### config.mk
export PLATFORM = asap7
export DESIGN_NAME = cr16_alu_ctrl_flat
export DESIGN_NICKNAME = d
export VERILOG_FILES = /design/src/rtl/cr16_alu_ctrl_if.sv /design/src/rtl/cr16_alu_ctrl.sv /design/src/flat_wrapper.sv
export SDC_FILE = /design/constraint.sdc
export NUM_CORES = 1
export LEC_CHECK = 0
export ABC_AREA = 0
export BUFFER_PORTS_ARGS = -buffer_cell BUFx4_ASAP7_75t_R
export CORE_UTILIZATION = 58
export CORNER = WC
export CTS_BUF_LIST = BUFx4_ASAP7_75t_R
export DETAILED_ROUTE_END_ITERATION = 10
export PLACE_DENSITY = 0.87
export RECOVER_POWER = 50
export SLEW_MARGIN = 20
export SYNTH_ARGS = -nofsm -noshare
export SYNTH_HDL_FRONTEND = slang
export SYNTH_SLANG_ARGS = --single-unit
### constraint.sdc
# times in ps, capacitances in fF
create_clock -name I_CLK -period 650 [get_ports I_CLK]
set_input_delay 65 -clock I_CLK [delete_from_list [all_inputs] [get_ports I_CLK]]
set_output_delay 65 -clock I_CLK [all_outputs]
set_load 5 [all_outputs]
### src/rtl/cr16_alu_ctrl_if.sv
// Instruction handshake, register-file and ALU bus between the CR16 sequencer and its datapath.
// The slave modport is the controller; the master modport is the instruction source plus datapath.
interface cr16_alu_ctrl_if #(
    parameter int unsigned DATA_WIDTH     = 16,
    parameter int unsigned REG_ADDR_WIDTH = 4,
    parameter int unsigned FLAG_WIDTH     = 5
);
    localparam int unsigned INSTR_WIDTH = 16;
    localparam int unsigned OPC_WIDTH   = 4;

    logic                      I_instr_valid;
    logic                      O_instr_ready;
    logic [INSTR_WIDTH-1:0]    I_instr;
    logic [REG_ADDR_WIDTH-1:0] O_rf_raddr_a;
    logic [REG_ADDR_WIDTH-1:0] O_rf_raddr_b;
    logic [DATA_WIDTH-1:0]     I_rf_rdata_a;
    logic [DATA_WIDTH-1:0]     I_rf_rdata_b;
    logic                      O_rf_we;
    logic [REG_ADDR_WIDTH-1:0] O_rf_waddr;
    logic [DATA_WIDTH-1:0]     O_rf_wdata;
    logic [DATA_WIDTH-1:0]     O_alu_op1;
    logic [DATA_WIDTH-1:0]     O_alu_op2;
    logic [OPC_WIDTH-1:0]      O_alu_opcode;
    logic [DATA_WIDTH-1:0]     I_alu_dest;
    logic [FLAG_WIDTH-1:0]     I_alu_flags;

    modport slave (
        input  I_instr_valid, I_instr, I_rf_rdata_a, I_rf_rdata_b, I_alu_dest, I_alu_flags,
        output O_instr_ready, O_rf_raddr_a, O_rf_raddr_b, O_rf_we, O_rf_waddr, O_rf_wdata,
               O_alu_op1, O_alu_op2, O_alu_opcode
    );

    modport master (
        output I_instr_valid, I_instr, I_rf_rdata_a, I_rf_rdata_b, I_alu_dest, I_alu_flags,
        input  O_instr_ready, O_rf_raddr_a, O_rf_raddr_b, O_rf_we, O_rf_waddr, O_rf_wdata,
               O_alu_op1, O_alu_op2, O_alu_opcode
    );
endinterface

### src/rtl/cr16_alu_ctrl.sv
// CR16 ALU sequencer: IDLE -> READ -> EXEC -> WB, one instruction in flight at a time.
// Optional retired-instruction counter enabled by defining CR16_ALU_CTRL_STATS_EN.
module cr16_alu_ctrl #(
    parameter int unsigned DATA_WIDTH     = 16,
    parameter int unsigned REG_ADDR_WIDTH = 4,
    parameter int unsigned FLAG_WIDTH     = 5,
    parameter logic [3:0]  CMP_OPEXT      = 4'b1011
) (
    input  logic                  I_CLK,
    input  logic                  I_RESET,
    cr16_alu_ctrl_if.slave        bus,
    output logic [FLAG_WIDTH-1:0] O_psr_flags,
    output logic                  O_busy
`ifdef CR16_ALU_CTRL_STATS_EN
    ,
    output logic [15:0]           O_retired_count
`endif
);
    localparam int unsigned INSTR_WIDTH = 16;
    localparam int unsigned OPC_WIDTH   = 4;
    localparam int unsigned IMM_WIDTH   = 8;

    typedef enum logic [1:0] {S_IDLE, S_READ, S_EXEC, S_WB} state_t;

    state_t                    r_state;
    state_t                    w_state_next;
    logic [INSTR_WIDTH-1:0]    r_instr;
    logic [REG_ADDR_WIDTH-1:0] r_raddr_a;
    logic [REG_ADDR_WIDTH-1:0] r_raddr_b;
    logic [OPC_WIDTH-1:0]      r_opcode;
    logic [DATA_WIDTH-1:0]     r_op1;
    logic [DATA_WIDTH-1:0]     r_op2;
    logic [DATA_WIDTH-1:0]     r_result;
    logic [FLAG_WIDTH-1:0]     r_flags;
    logic [REG_ADDR_WIDTH-1:0] r_waddr;
    logic [FLAG_WIDTH-1:0]     r_psr;

    logic                      w_handshake;
    logic                      w_in_reg_form;
    logic [OPC_WIDTH-1:0]      w_in_opcode;
    logic                      w_reg_form;
    logic                      w_is_cmp;
    logic [DATA_WIDTH-1:0]     w_imm;
    logic [DATA_WIDTH-1:0]     w_op2;

    // Decode of the incoming word (for handshake-time loads) and of the latched word
    assign w_handshake   = bus.I_instr_valid && (r_state == S_IDLE);
    assign w_in_reg_form = (bus.I_instr[15:12] == 4'b0000);
    assign w_in_opcode   = w_in_reg_form ? bus.I_instr[7:4] : bus.I_instr[15:12];
    assign w_reg_form    = (r_instr[15:12] == 4'b0000);
    assign w_is_cmp      = w_reg_form && (r_instr[7:4] == CMP_OPEXT);
    assign w_imm         = {{(DATA_WIDTH-IMM_WIDTH){r_instr[IMM_WIDTH-1]}}, r_instr[IMM_WIDTH-1:0]};
    assign w_op2         = w_reg_form ? bus.I_rf_rdata_b : w_imm;

    always_ff @(posedge I_CLK) begin
        if (I_RESET) r_state <= S_IDLE;
        else         r_state <= w_state_next;
    end

    always_comb begin
        w_state_next = r_state;
        unique case (r_state)
            S_IDLE:  if (w_handshake) w_state_next = S_READ;
            S_READ:  w_state_next = S_EXEC;
            S_EXEC:  w_state_next = S_WB;
            S_WB:    w_state_next = S_IDLE;
            default: w_state_next = S_IDLE;
        endcase
    end

    // ALU operands pass the read data through during EXEC and hold it afterwards
    always_comb begin
        bus.O_instr_ready = (r_state == S_IDLE);
        O_busy            = (r_state != S_IDLE);
        bus.O_rf_we       = (r_state == S_WB) && !w_is_cmp && !I_RESET;
        bus.O_alu_op1     = r_op1;
        bus.O_alu_op2     = r_op2;
        if (r_state == S_EXEC) begin
            bus.O_alu_op1 = bus.I_rf_rdata_a;
            bus.O_alu_op2 = w_op2;
        end
    end

    assign bus.O_rf_raddr_a = r_raddr_a;
    assign bus.O_rf_raddr_b = r_raddr_b;
    assign bus.O_alu_opcode = r_opcode;
    assign bus.O_rf_waddr   = r_waddr;
    assign bus.O_rf_wdata   = r_result;
    assign O_psr_flags      = r_psr;

    always_ff @(posedge I_CLK) begin
        if (I_RESET) begin
            r_instr   <= '0;
            r_raddr_a <= '0;
            r_raddr_b <= '0;
            r_opcode  <= '0;
            r_op1     <= '0;
            r_op2     <= '0;
            r_result  <= '0;
            r_flags   <= '0;
            r_waddr   <= '0;
            r_psr     <= '0;
        end else begin
            unique case (r_state)
                S_IDLE: begin
                    if (w_handshake) begin
                        r_instr   <= bus.I_instr;
                        r_raddr_a <= bus.I_instr[11:8];
                        r_raddr_b <= bus.I_instr[3:0];
                        r_opcode  <= w_in_opcode;
                    end
                end
                S_EXEC: begin
                    r_op1    <= bus.I_rf_rdata_a;
                    r_op2    <= w_op2;
                    r_result <= bus.I_alu_dest;
                    r_flags  <= bus.I_alu_flags;
                    r_waddr  <= r_instr[11:8];
                end
                S_WB:    r_psr <= r_flags;
                default: ;
            endcase
        end
    end

`ifdef CR16_ALU_CTRL_STATS_EN
    logic [15:0] r_retired;

    // Counts every completed WB, compares included; wraps naturally
    always_ff @(posedge I_CLK) begin
        if (I_RESET)               r_retired <= '0;
        else if (r_state == S_WB)  r_retired <= r_retired + 16'd1;
    end

    assign O_retired_count = r_retired;
`endif
endmodule

### src/flat_wrapper.sv
// flat-port wrapper written by rule: the top's interface ports become plain ports
module cr16_alu_ctrl_flat 
#(
    parameter int unsigned DATA_WIDTH     = 16,
    parameter int unsigned REG_ADDR_WIDTH = 4,
    parameter int unsigned FLAG_WIDTH     = 5,
    parameter logic [3:0]  CMP_OPEXT      = 4'b1011
)
  (I_CLK, I_RESET, O_psr_flags, O_busy, bus_I_instr_valid, bus_I_instr, bus_I_rf_rdata_a, bus_I_rf_rdata_b, bus_I_alu_dest, bus_I_alu_flags, bus_O_instr_ready, bus_O_rf_raddr_a, bus_O_rf_raddr_b, bus_O_rf_we, bus_O_rf_waddr, bus_O_rf_wdata, bus_O_alu_op1, bus_O_alu_op2, bus_O_alu_opcode);
  cr16_alu_ctrl_if #(.DATA_WIDTH(DATA_WIDTH), .REG_ADDR_WIDTH(REG_ADDR_WIDTH), .FLAG_WIDTH(FLAG_WIDTH)) bus_i ();
  input  logic I_CLK;
  input  logic I_RESET;
  output logic [FLAG_WIDTH-1:0] O_psr_flags;
  output logic O_busy;
  input wire logic [$bits(bus_i.I_instr_valid)-1:0] bus_I_instr_valid;
  input wire logic [$bits(bus_i.I_instr)-1:0] bus_I_instr;
  input wire logic [$bits(bus_i.I_rf_rdata_a)-1:0] bus_I_rf_rdata_a;
  input wire logic [$bits(bus_i.I_rf_rdata_b)-1:0] bus_I_rf_rdata_b;
  input wire logic [$bits(bus_i.I_alu_dest)-1:0] bus_I_alu_dest;
  input wire logic [$bits(bus_i.I_alu_flags)-1:0] bus_I_alu_flags;
  output wire logic [$bits(bus_i.O_instr_ready)-1:0] bus_O_instr_ready;
  output wire logic [$bits(bus_i.O_rf_raddr_a)-1:0] bus_O_rf_raddr_a;
  output wire logic [$bits(bus_i.O_rf_raddr_b)-1:0] bus_O_rf_raddr_b;
  output wire logic [$bits(bus_i.O_rf_we)-1:0] bus_O_rf_we;
  output wire logic [$bits(bus_i.O_rf_waddr)-1:0] bus_O_rf_waddr;
  output wire logic [$bits(bus_i.O_rf_wdata)-1:0] bus_O_rf_wdata;
  output wire logic [$bits(bus_i.O_alu_op1)-1:0] bus_O_alu_op1;
  output wire logic [$bits(bus_i.O_alu_op2)-1:0] bus_O_alu_op2;
  output wire logic [$bits(bus_i.O_alu_opcode)-1:0] bus_O_alu_opcode;
  assign bus_i.I_instr_valid = bus_I_instr_valid;
  assign bus_i.I_instr = bus_I_instr;
  assign bus_i.I_rf_rdata_a = bus_I_rf_rdata_a;
  assign bus_i.I_rf_rdata_b = bus_I_rf_rdata_b;
  assign bus_i.I_alu_dest = bus_I_alu_dest;
  assign bus_i.I_alu_flags = bus_I_alu_flags;
  assign bus_O_instr_ready = bus_i.O_instr_ready;
  assign bus_O_rf_raddr_a = bus_i.O_rf_raddr_a;
  assign bus_O_rf_raddr_b = bus_i.O_rf_raddr_b;
  assign bus_O_rf_we = bus_i.O_rf_we;
  assign bus_O_rf_waddr = bus_i.O_rf_waddr;
  assign bus_O_rf_wdata = bus_i.O_rf_wdata;
  assign bus_O_alu_op1 = bus_i.O_alu_op1;
  assign bus_O_alu_op2 = bus_i.O_alu_op2;
  assign bus_O_alu_opcode = bus_i.O_alu_opcode;
  cr16_alu_ctrl #(.DATA_WIDTH(DATA_WIDTH), .REG_ADDR_WIDTH(REG_ADDR_WIDTH), .FLAG_WIDTH(FLAG_WIDTH), .CMP_OPEXT(CMP_OPEXT)) u_core (.I_CLK(I_CLK), .I_RESET(I_RESET), .bus(bus_i), .O_psr_flags(O_psr_flags), .O_busy(O_busy));
endmodule
==> results_dict.tcl, run 1 <==
set metrics [dict create \
    cts-root-buf "BUFx4" \
    place.gp.congestion 0.546 \
    diodes 0 \
    clk_pin_slew_worst_paths_ps 37 \
    synth_seq_cells 84 \
    drv_slew 0 \
    r2r-start "u_core.r_state[1]$_SDFFE_PP0P_" \
    postPlaceCellArea_um2 70.7 \
    clock_sinks 84 \
    hold_violations 0 \
    die_h_um 12.3 \
    async_flop_share_pct 0 \
    fin_skew_ps 7.21 \
    nFillCells 534 \
    cts_inserted_buffers 9 \
    drtAntennaViolNets 0 \
    htree_levels 3 \
    io_pins 144 \
    dr.pass1.iters 4 \
    hpwlAfterDp_um 889 \
    synth_top_area_cell "DFFHQNx1" \
    finalSetupTns_ps 0 \
    nets 633 \
    globalRouteTotalUtil_pct 9.78 \
    power.density_mw_per_mm2 4090 \
    seq_area_um2 24.5 \
    seq_area_frac_synth_pct 40.1 \
    gr-usage-m4_pct 4.25 \
    grt_pass1_wl_um 1940 \
    tritoncts "done" \
    synth_area_um2 61.0 \
    vias_per_cell 7.03 \
    cpMaxStageDelayCell "DFFHQNx3" \
    cpPeakStageDelay_ps 168 \
    drive_gt1_share_pct 50.9 \
    num_rows 37 \
    synth.most_common_cell "DFFHQNx1" \
    worstPathCellList "INVx1, BUFx2, AND3x1, OR2x2, BUFx4" \
    rsz0062_at_grt "false" \
    min_from "I_RESET" \
    totalWireLength_um 1210 \
    clk_latency_ps 92 \
    synthTopCellsByArea "DFFHQNx1 (40%), OA211x2 (9.9%), BUFx2 (9.9%), AND3x1 (4.7%), INVx1 (4.2%)" \
    syn_avg_cell_area_um2 0.124 \
    worstPathMaxFanout 25 \
    grt_max_degree 53 \
    cts_buffer_depth 2 \
    core_area_um2 102 \
    startpoint "u_core.r_state[1]$_SDFFE_PP0P_" \
    vias 4502 \
    area_growth_pct 19.7 \
    hold_path.class "in -> reg" \
    required_ps 585 \
    setup_viol 0 \
    cap_viol_max_count 0 \
    cp_top_family "buffers and inverters" \
    critPathKind "reg -> out" \
    timing.fmax_mhz 1640 \
    multi_input_comb_area_um2 26.2 \
    timing.slew.headroom_pct 34.6 \
    p_leak_nw 1050 \
    crit_arrival_ps 544 \
    synth_top_area_share_pct 40.1 \
    yosys_warnings 1 \
    synthesis.nets 564 \
    synth_ff_type "DFFHQNx1" \
    worst_slew_pin_slew_ps 209 \
    synthTopCellsByCount "DFFHQNx1 (84), BUFx2 (83), INVx1 (58)" \
    syn_inst 492 \
    status "finished, final reports clean" \
    grt_pass1_vias 4212 \
    gr-max-usage-layer "M2" \
    drcViolationCount 0 \
    finalCritPeriodShare_pct 93.7 \
    wl_per_cell_um 1.88 \
    critical_path_buf_inv_count 3 \
    cts_setup_buffers 0 \
    setup_slack_ps 41.0 \
    port_buffers 143 \
    first_iter_violations 187 \
    use_m2_pct 22.5 \
    grt_util_m3_pct 17.6 \
    critPathCaptureType "output port" \
    fin_area_um2 73.0 \
    dp_slack_ps 153 \
    ir_drop_v 0.00161 \
    dieWidth_um 12.3 \
    cp-start-kind "register" \
    start_util_pct 59.9 \
    dieArea_um2 150 \
    yosysUniqueCellTypes 26 \
    period_minus_slack_ps 609 \
    overflow 0 \
]
-- layout by cell type (no fill, tap or decap), types with 2 or more instances in the layout --
cell type	Yosys	routed
DFFHQNx1	84	83
BUFx2	83	8
OR5x1	16	16
AND4x1	7	7
INVx2	0	5
INVx1	58	57
AO21x1	4	4
OR2x2	24	24
OR4x1	2	2
AOI211x1	4	4
AOI21x1	16	16
AND4x2	10	10
OR4x2	8	8
NAND2x1	17	17
OAI21x1	16	16
BUFx10	0	4
OA21x2	17	17
BUFx4	0	155
AND2x2	2	2
OA211x2	52	52
OR3x1	21	21
AND3x1	33	33
-- path summary, 6_finish.rpt --
kind              slack [ps]                                 endpoint  depth (start not counted)
setup reg to reg         160           u_core.r_flags[3]$_SDFFE_PP0P_                          4
hold / removal            20  u_core.bus.O_alu_opcode[0]$_SDFFE_PP0P_                          3
setup / recovery          41                        bus_O_alu_op1[14]                          5
hold reg to reg           87  u_core.bus.O_alu_opcode[0]$_SDFFE_PP0P_                          1
-- logic make-up after synthesis --
kind of cell	after synthesis	synth area share, %
compound gates	109	20.6
simple gates	142	22.3
flops	84	40.1
buf+inv	157	17.0
-- worst register-to-register path, stage delays in order (launching register included) --
cell	delay, ps
DFFHQNx3	168
INVx1	37
BUFx2	97
AND2x2	104
OA211x2	64
-- metal layers --
| metal | routed length, µm | share of wire, % |
|---|---|---|
| M7 | 0 | 0 |
| M6 | 0 | 0 |
| M5 | 64 | 5.3 |
| M4 | 136 | 11 |
| M3 | 540 | 45 |
| M2 | 463 | 38 |
-- power breakdown --
group / switching (mW) / internal (mW) / leakage [nW] / total (mW)
logic: 0.0482 / 0.0446 / 801 / 0.0936
clock network: 0.0383 / 0.0271 / 22.6 / 0.0654
registers: 0.00523 / 0.134 / 225 / 0.140
total: 0.0917 / 0.206 / 1050 / 0.299
-- repair_timing --
item / CTS / global route
endpoints found under the hold margin: 4 / 0
endpoints found under the setup margin: 0 / 0
hold buffers: 1 / 0
gates resized for setup: 0 / 0
-- registers in the layout, summed over array words and instances (netlist names) --
register and flops:
u_core.bus.O_alu_opcode 4, u_core.r_op2 16, u_core.bus.O_rf_wdata 16, u_core.r_instr 10, u_core.bus.O_rf_raddr_a 3, u_core.O_psr_flags 5, u_core.bus.O_rf_raddr_b 3, u_core.r_flags 5
u_core.bus.O_rf_waddr 4, u_core.r_state 2, u_core.r_op1 16
-- area by class of cell --
type | instances | share of cell area [%]
repair buffers | 156 | 22.0
inverters | 59 | 3.59
flip-flops and latches | 84 | 33.6
well taps | 74 | 2.95
clock buffers | 12 | 1.68
multi-input cells | 251 | 35.9
clock inverters | 4 | 0.319
-- per-stage QoR --
| step | std cells | power, mW | hold slack, ps | util [%] |
|---|---|---|---|---|
| 6_report | 640 | 0.299 | 19.6 | 71.6 |
| 5_1_grt | 640 | 0.307 | 14.0 | 71.6 |
| 4_1_cts | 636 | 0.298 | 17.7 | 70.9 |
| 3_5_place_dp | 619 | 0.237 | 84.6 | 69.4 |
| 3_3_place_gp | 619 | 0.236 | 86.5 | 69.4 |
| 2_1_floorplan | 492 | 0.216 | 58.0 | - |
(Power assumes the default switching activity.)
==> inputs of run 2 (changes only) <==
CORE_UTILIZATION = 57   (was 58)
CTS_BUF_LIST = default   (was BUFx4_ASAP7_75t_R)
PLACE_DENSITY = 0.85   (was 0.87)
==> results_dict.tcl, run 2 (synthesis results as in run 1) <==
set metrics [dict create \
    place.gp.congestion 0.566 \
    ir_drop_v 0.00164 \
    dr.pass1.iters 4 \
    period_minus_slack_ps 646 \
    drtAntennaViolNets 0 \
    tritoncts "done" \
    worstPathMaxFanout 53 \
    cts_buffer_depth 2 \
    clk_pin_slew_worst_paths_ps 60 \
    grt_pass1_vias 4364 \
    nets 631 \
    dieWidth_um 12.3 \
    die_h_um 12.3 \
    power.density_mw_per_mm2 4110 \
    cts-root-buf "BUFx2" \
    dieArea_um2 152 \
    num_rows 38 \
    crit_arrival_ps 581 \
    setup_viol 0 \
    io_pins 144 \
    drcViolationCount 0 \
    hold_path.class "in -> reg" \
    mostFrequentLayoutCell "BUFx4" \
    cpMaxStageDelayCell "DFFHQNx3" \
    wl_per_cell_um 1.86 \
    overflow 0 \
    reg2reg_to "u_core.bus.O_rf_wdata[4]$_SDFFE_PP0P_" \
    hold_violations 0 \
    cpPeakStageDelay_ps 158 \
    cp-start-kind "register" \
    nFillCells 541 \
    hpwlAfterDp_um 884 \
    globalRouteTotalUtil_pct 9.50 \
    timing.fmax_mhz 1550 \
    port_buffers 143 \
    core_area_um2 106 \
    rsz0062_at_grt "false" \
    startpoint "u_core.r_state[1]$_SDFFE_PP0P_" \
    drv_slew 0 \
    clk_latency_ps 98 \
    start_util_pct 57.7 \
    finalCritPeriodShare_pct 99.3 \
    grt_max_degree 54 \
    post_cts_resized 0 \
    status "finished, final reports clean" \
    totalWireLength_um 1190 \
    final_cell_mix "BUFx4 (143), DFFHQNx1 (82), INVx1 (57)" \
    critPathCaptureType "output port" \
    worst_slew_pin_slew_ps 209 \
    timing.slew.headroom_pct 34.7 \
    grt_pass1_wl_um 1930 \
    fin_skew_ps 9.80 \
    ff2ff_path_depth 4 \
    critPathKind "reg -> out" \
    vias_per_cell 7.01 \
    p_leak_nw 1050 \
    r2r-start "u_core.r_state[1]$_SDFFE_PP0P_" \
    cts_setup_buffers 0 \
    critPathCapture "bus_O_alu_op2[13]" \
    cap_viol_max_count 0 \
    clock_sinks 84 \
    finalSetupTns_ps 0 \
    first_iter_violations 97 \
    p_total_mw 0.300 \
    diodes 0 \
    required_ps 585 \
    vias 4487 \
    cts_inserted_buffers 9 \
    htree_levels 3 \
    drive_gt1_share_pct 50.7 \
    area_growth_pct 19.5 \
    worstPathCellList "BUFx6f, OR4x1, AND3x1, BUFx4" \
    reg2reg_slack_ps 168 \
]
## run 2: changes by cell type in the layout (fill, tap and decap cells not counted), moves of 2 or more
cell    previous run  this run
BUFx4            155       143
BUFx6f             0         3
INVx2              5         1
BUFx10             4         1
BUFx2              8        14
INVx3              1         4
BUFx3              1         3
## run 2: how the worst min path moves through the flow
stage	startpoint	endpoint	slack, ps	cells after the start
2_1_floorplan	I_RESET	u_core.bus.O_alu_opcode[0]$_SDFFE_PP0P_	58	1
3_3_place_gp	u_core.bus.O_alu_opcode[2]$_SDFFE_PP0P_	u_core.bus.O_alu_opcode[2]$_SDFFE_PP0P_	86	1
3_5_place_dp	u_core.bus.O_alu_opcode[1]$_SDFFE_PP0P_	u_core.bus.O_alu_opcode[1]$_SDFFE_PP0P_	85	1
4_1_cts	I_RESET	u_core.bus.O_alu_opcode[3]$_SDFFE_PP0P_	9	3
5_1_grt	I_RESET	u_core.bus.O_alu_opcode[1]$_SDFFE_PP0P_	6	3
6_report	I_RESET	u_core.bus.O_alu_opcode[1]$_SDFFE_PP0P_	11	3
## run 2: timing repair
item                       4_1_cts  5_1_grt
setup endpoints to repair        0        0
hold endpoints to repair         4        0
hold buffers                     1        0
## run 2: stage by stage
stage	util, %	setup WS, ps	hold WS (ps)	cell area, µm²	cells
finish	69.0	4.25	10.7	73.0	640
global route	69.0	0.0389	6.08	73.0	640
CTS	68.7	25.1	8.72	72.7	638
detailed placement	67.1	143	85.3	71.0	621
global placement	66.9	147	86.2	70.8	619
floorplan	-	246	58.0	61.0	492
## run 2: layer usage
| layer | wire length [µm] | GRT usage (%) | vias up |
|---|---|---|---|
| M7 | 0 | 0 | - |
| M2 | 436 | 21.6 | 2325 |
| M3 | 549 | 17.9 | 298 |
| M4 | 130 | 3.39 | 86 |
| M6 | 0 | 0 | 0 |
| M1 | - | - | 1778 |
| M5 | 71 | 3.97 | 0 |
## run 2: where the power goes
group,internal [mW],total [mW],switching [mW]
combinational,0.0443,0.0937,0.0487
clock,0.0281,0.0675,0.0395
sequential,0.134,0.139,0.00471
## run 2: cell type report
type	instances	area, µm²	area share (%)
Timing Repair Buffer	154	15.9	21.8
Clock buffer	13	1.31	1.80
Sequential cell	84	24.5	33.6
Multi-Input combinational cell	251	26.2	35.9
Clock inverter	3	0.219	0.300
Tap cell	76	2.22	3.04
Inverter	59	2.62	3.60
## run 2: worst max-delay path: cells and delay by family, from the launching register on
family                 cells  cell delay (ps)
buffers and inverters      2              116
AND/OR/NAND/NOR            2              183
flip-flops                 1              158
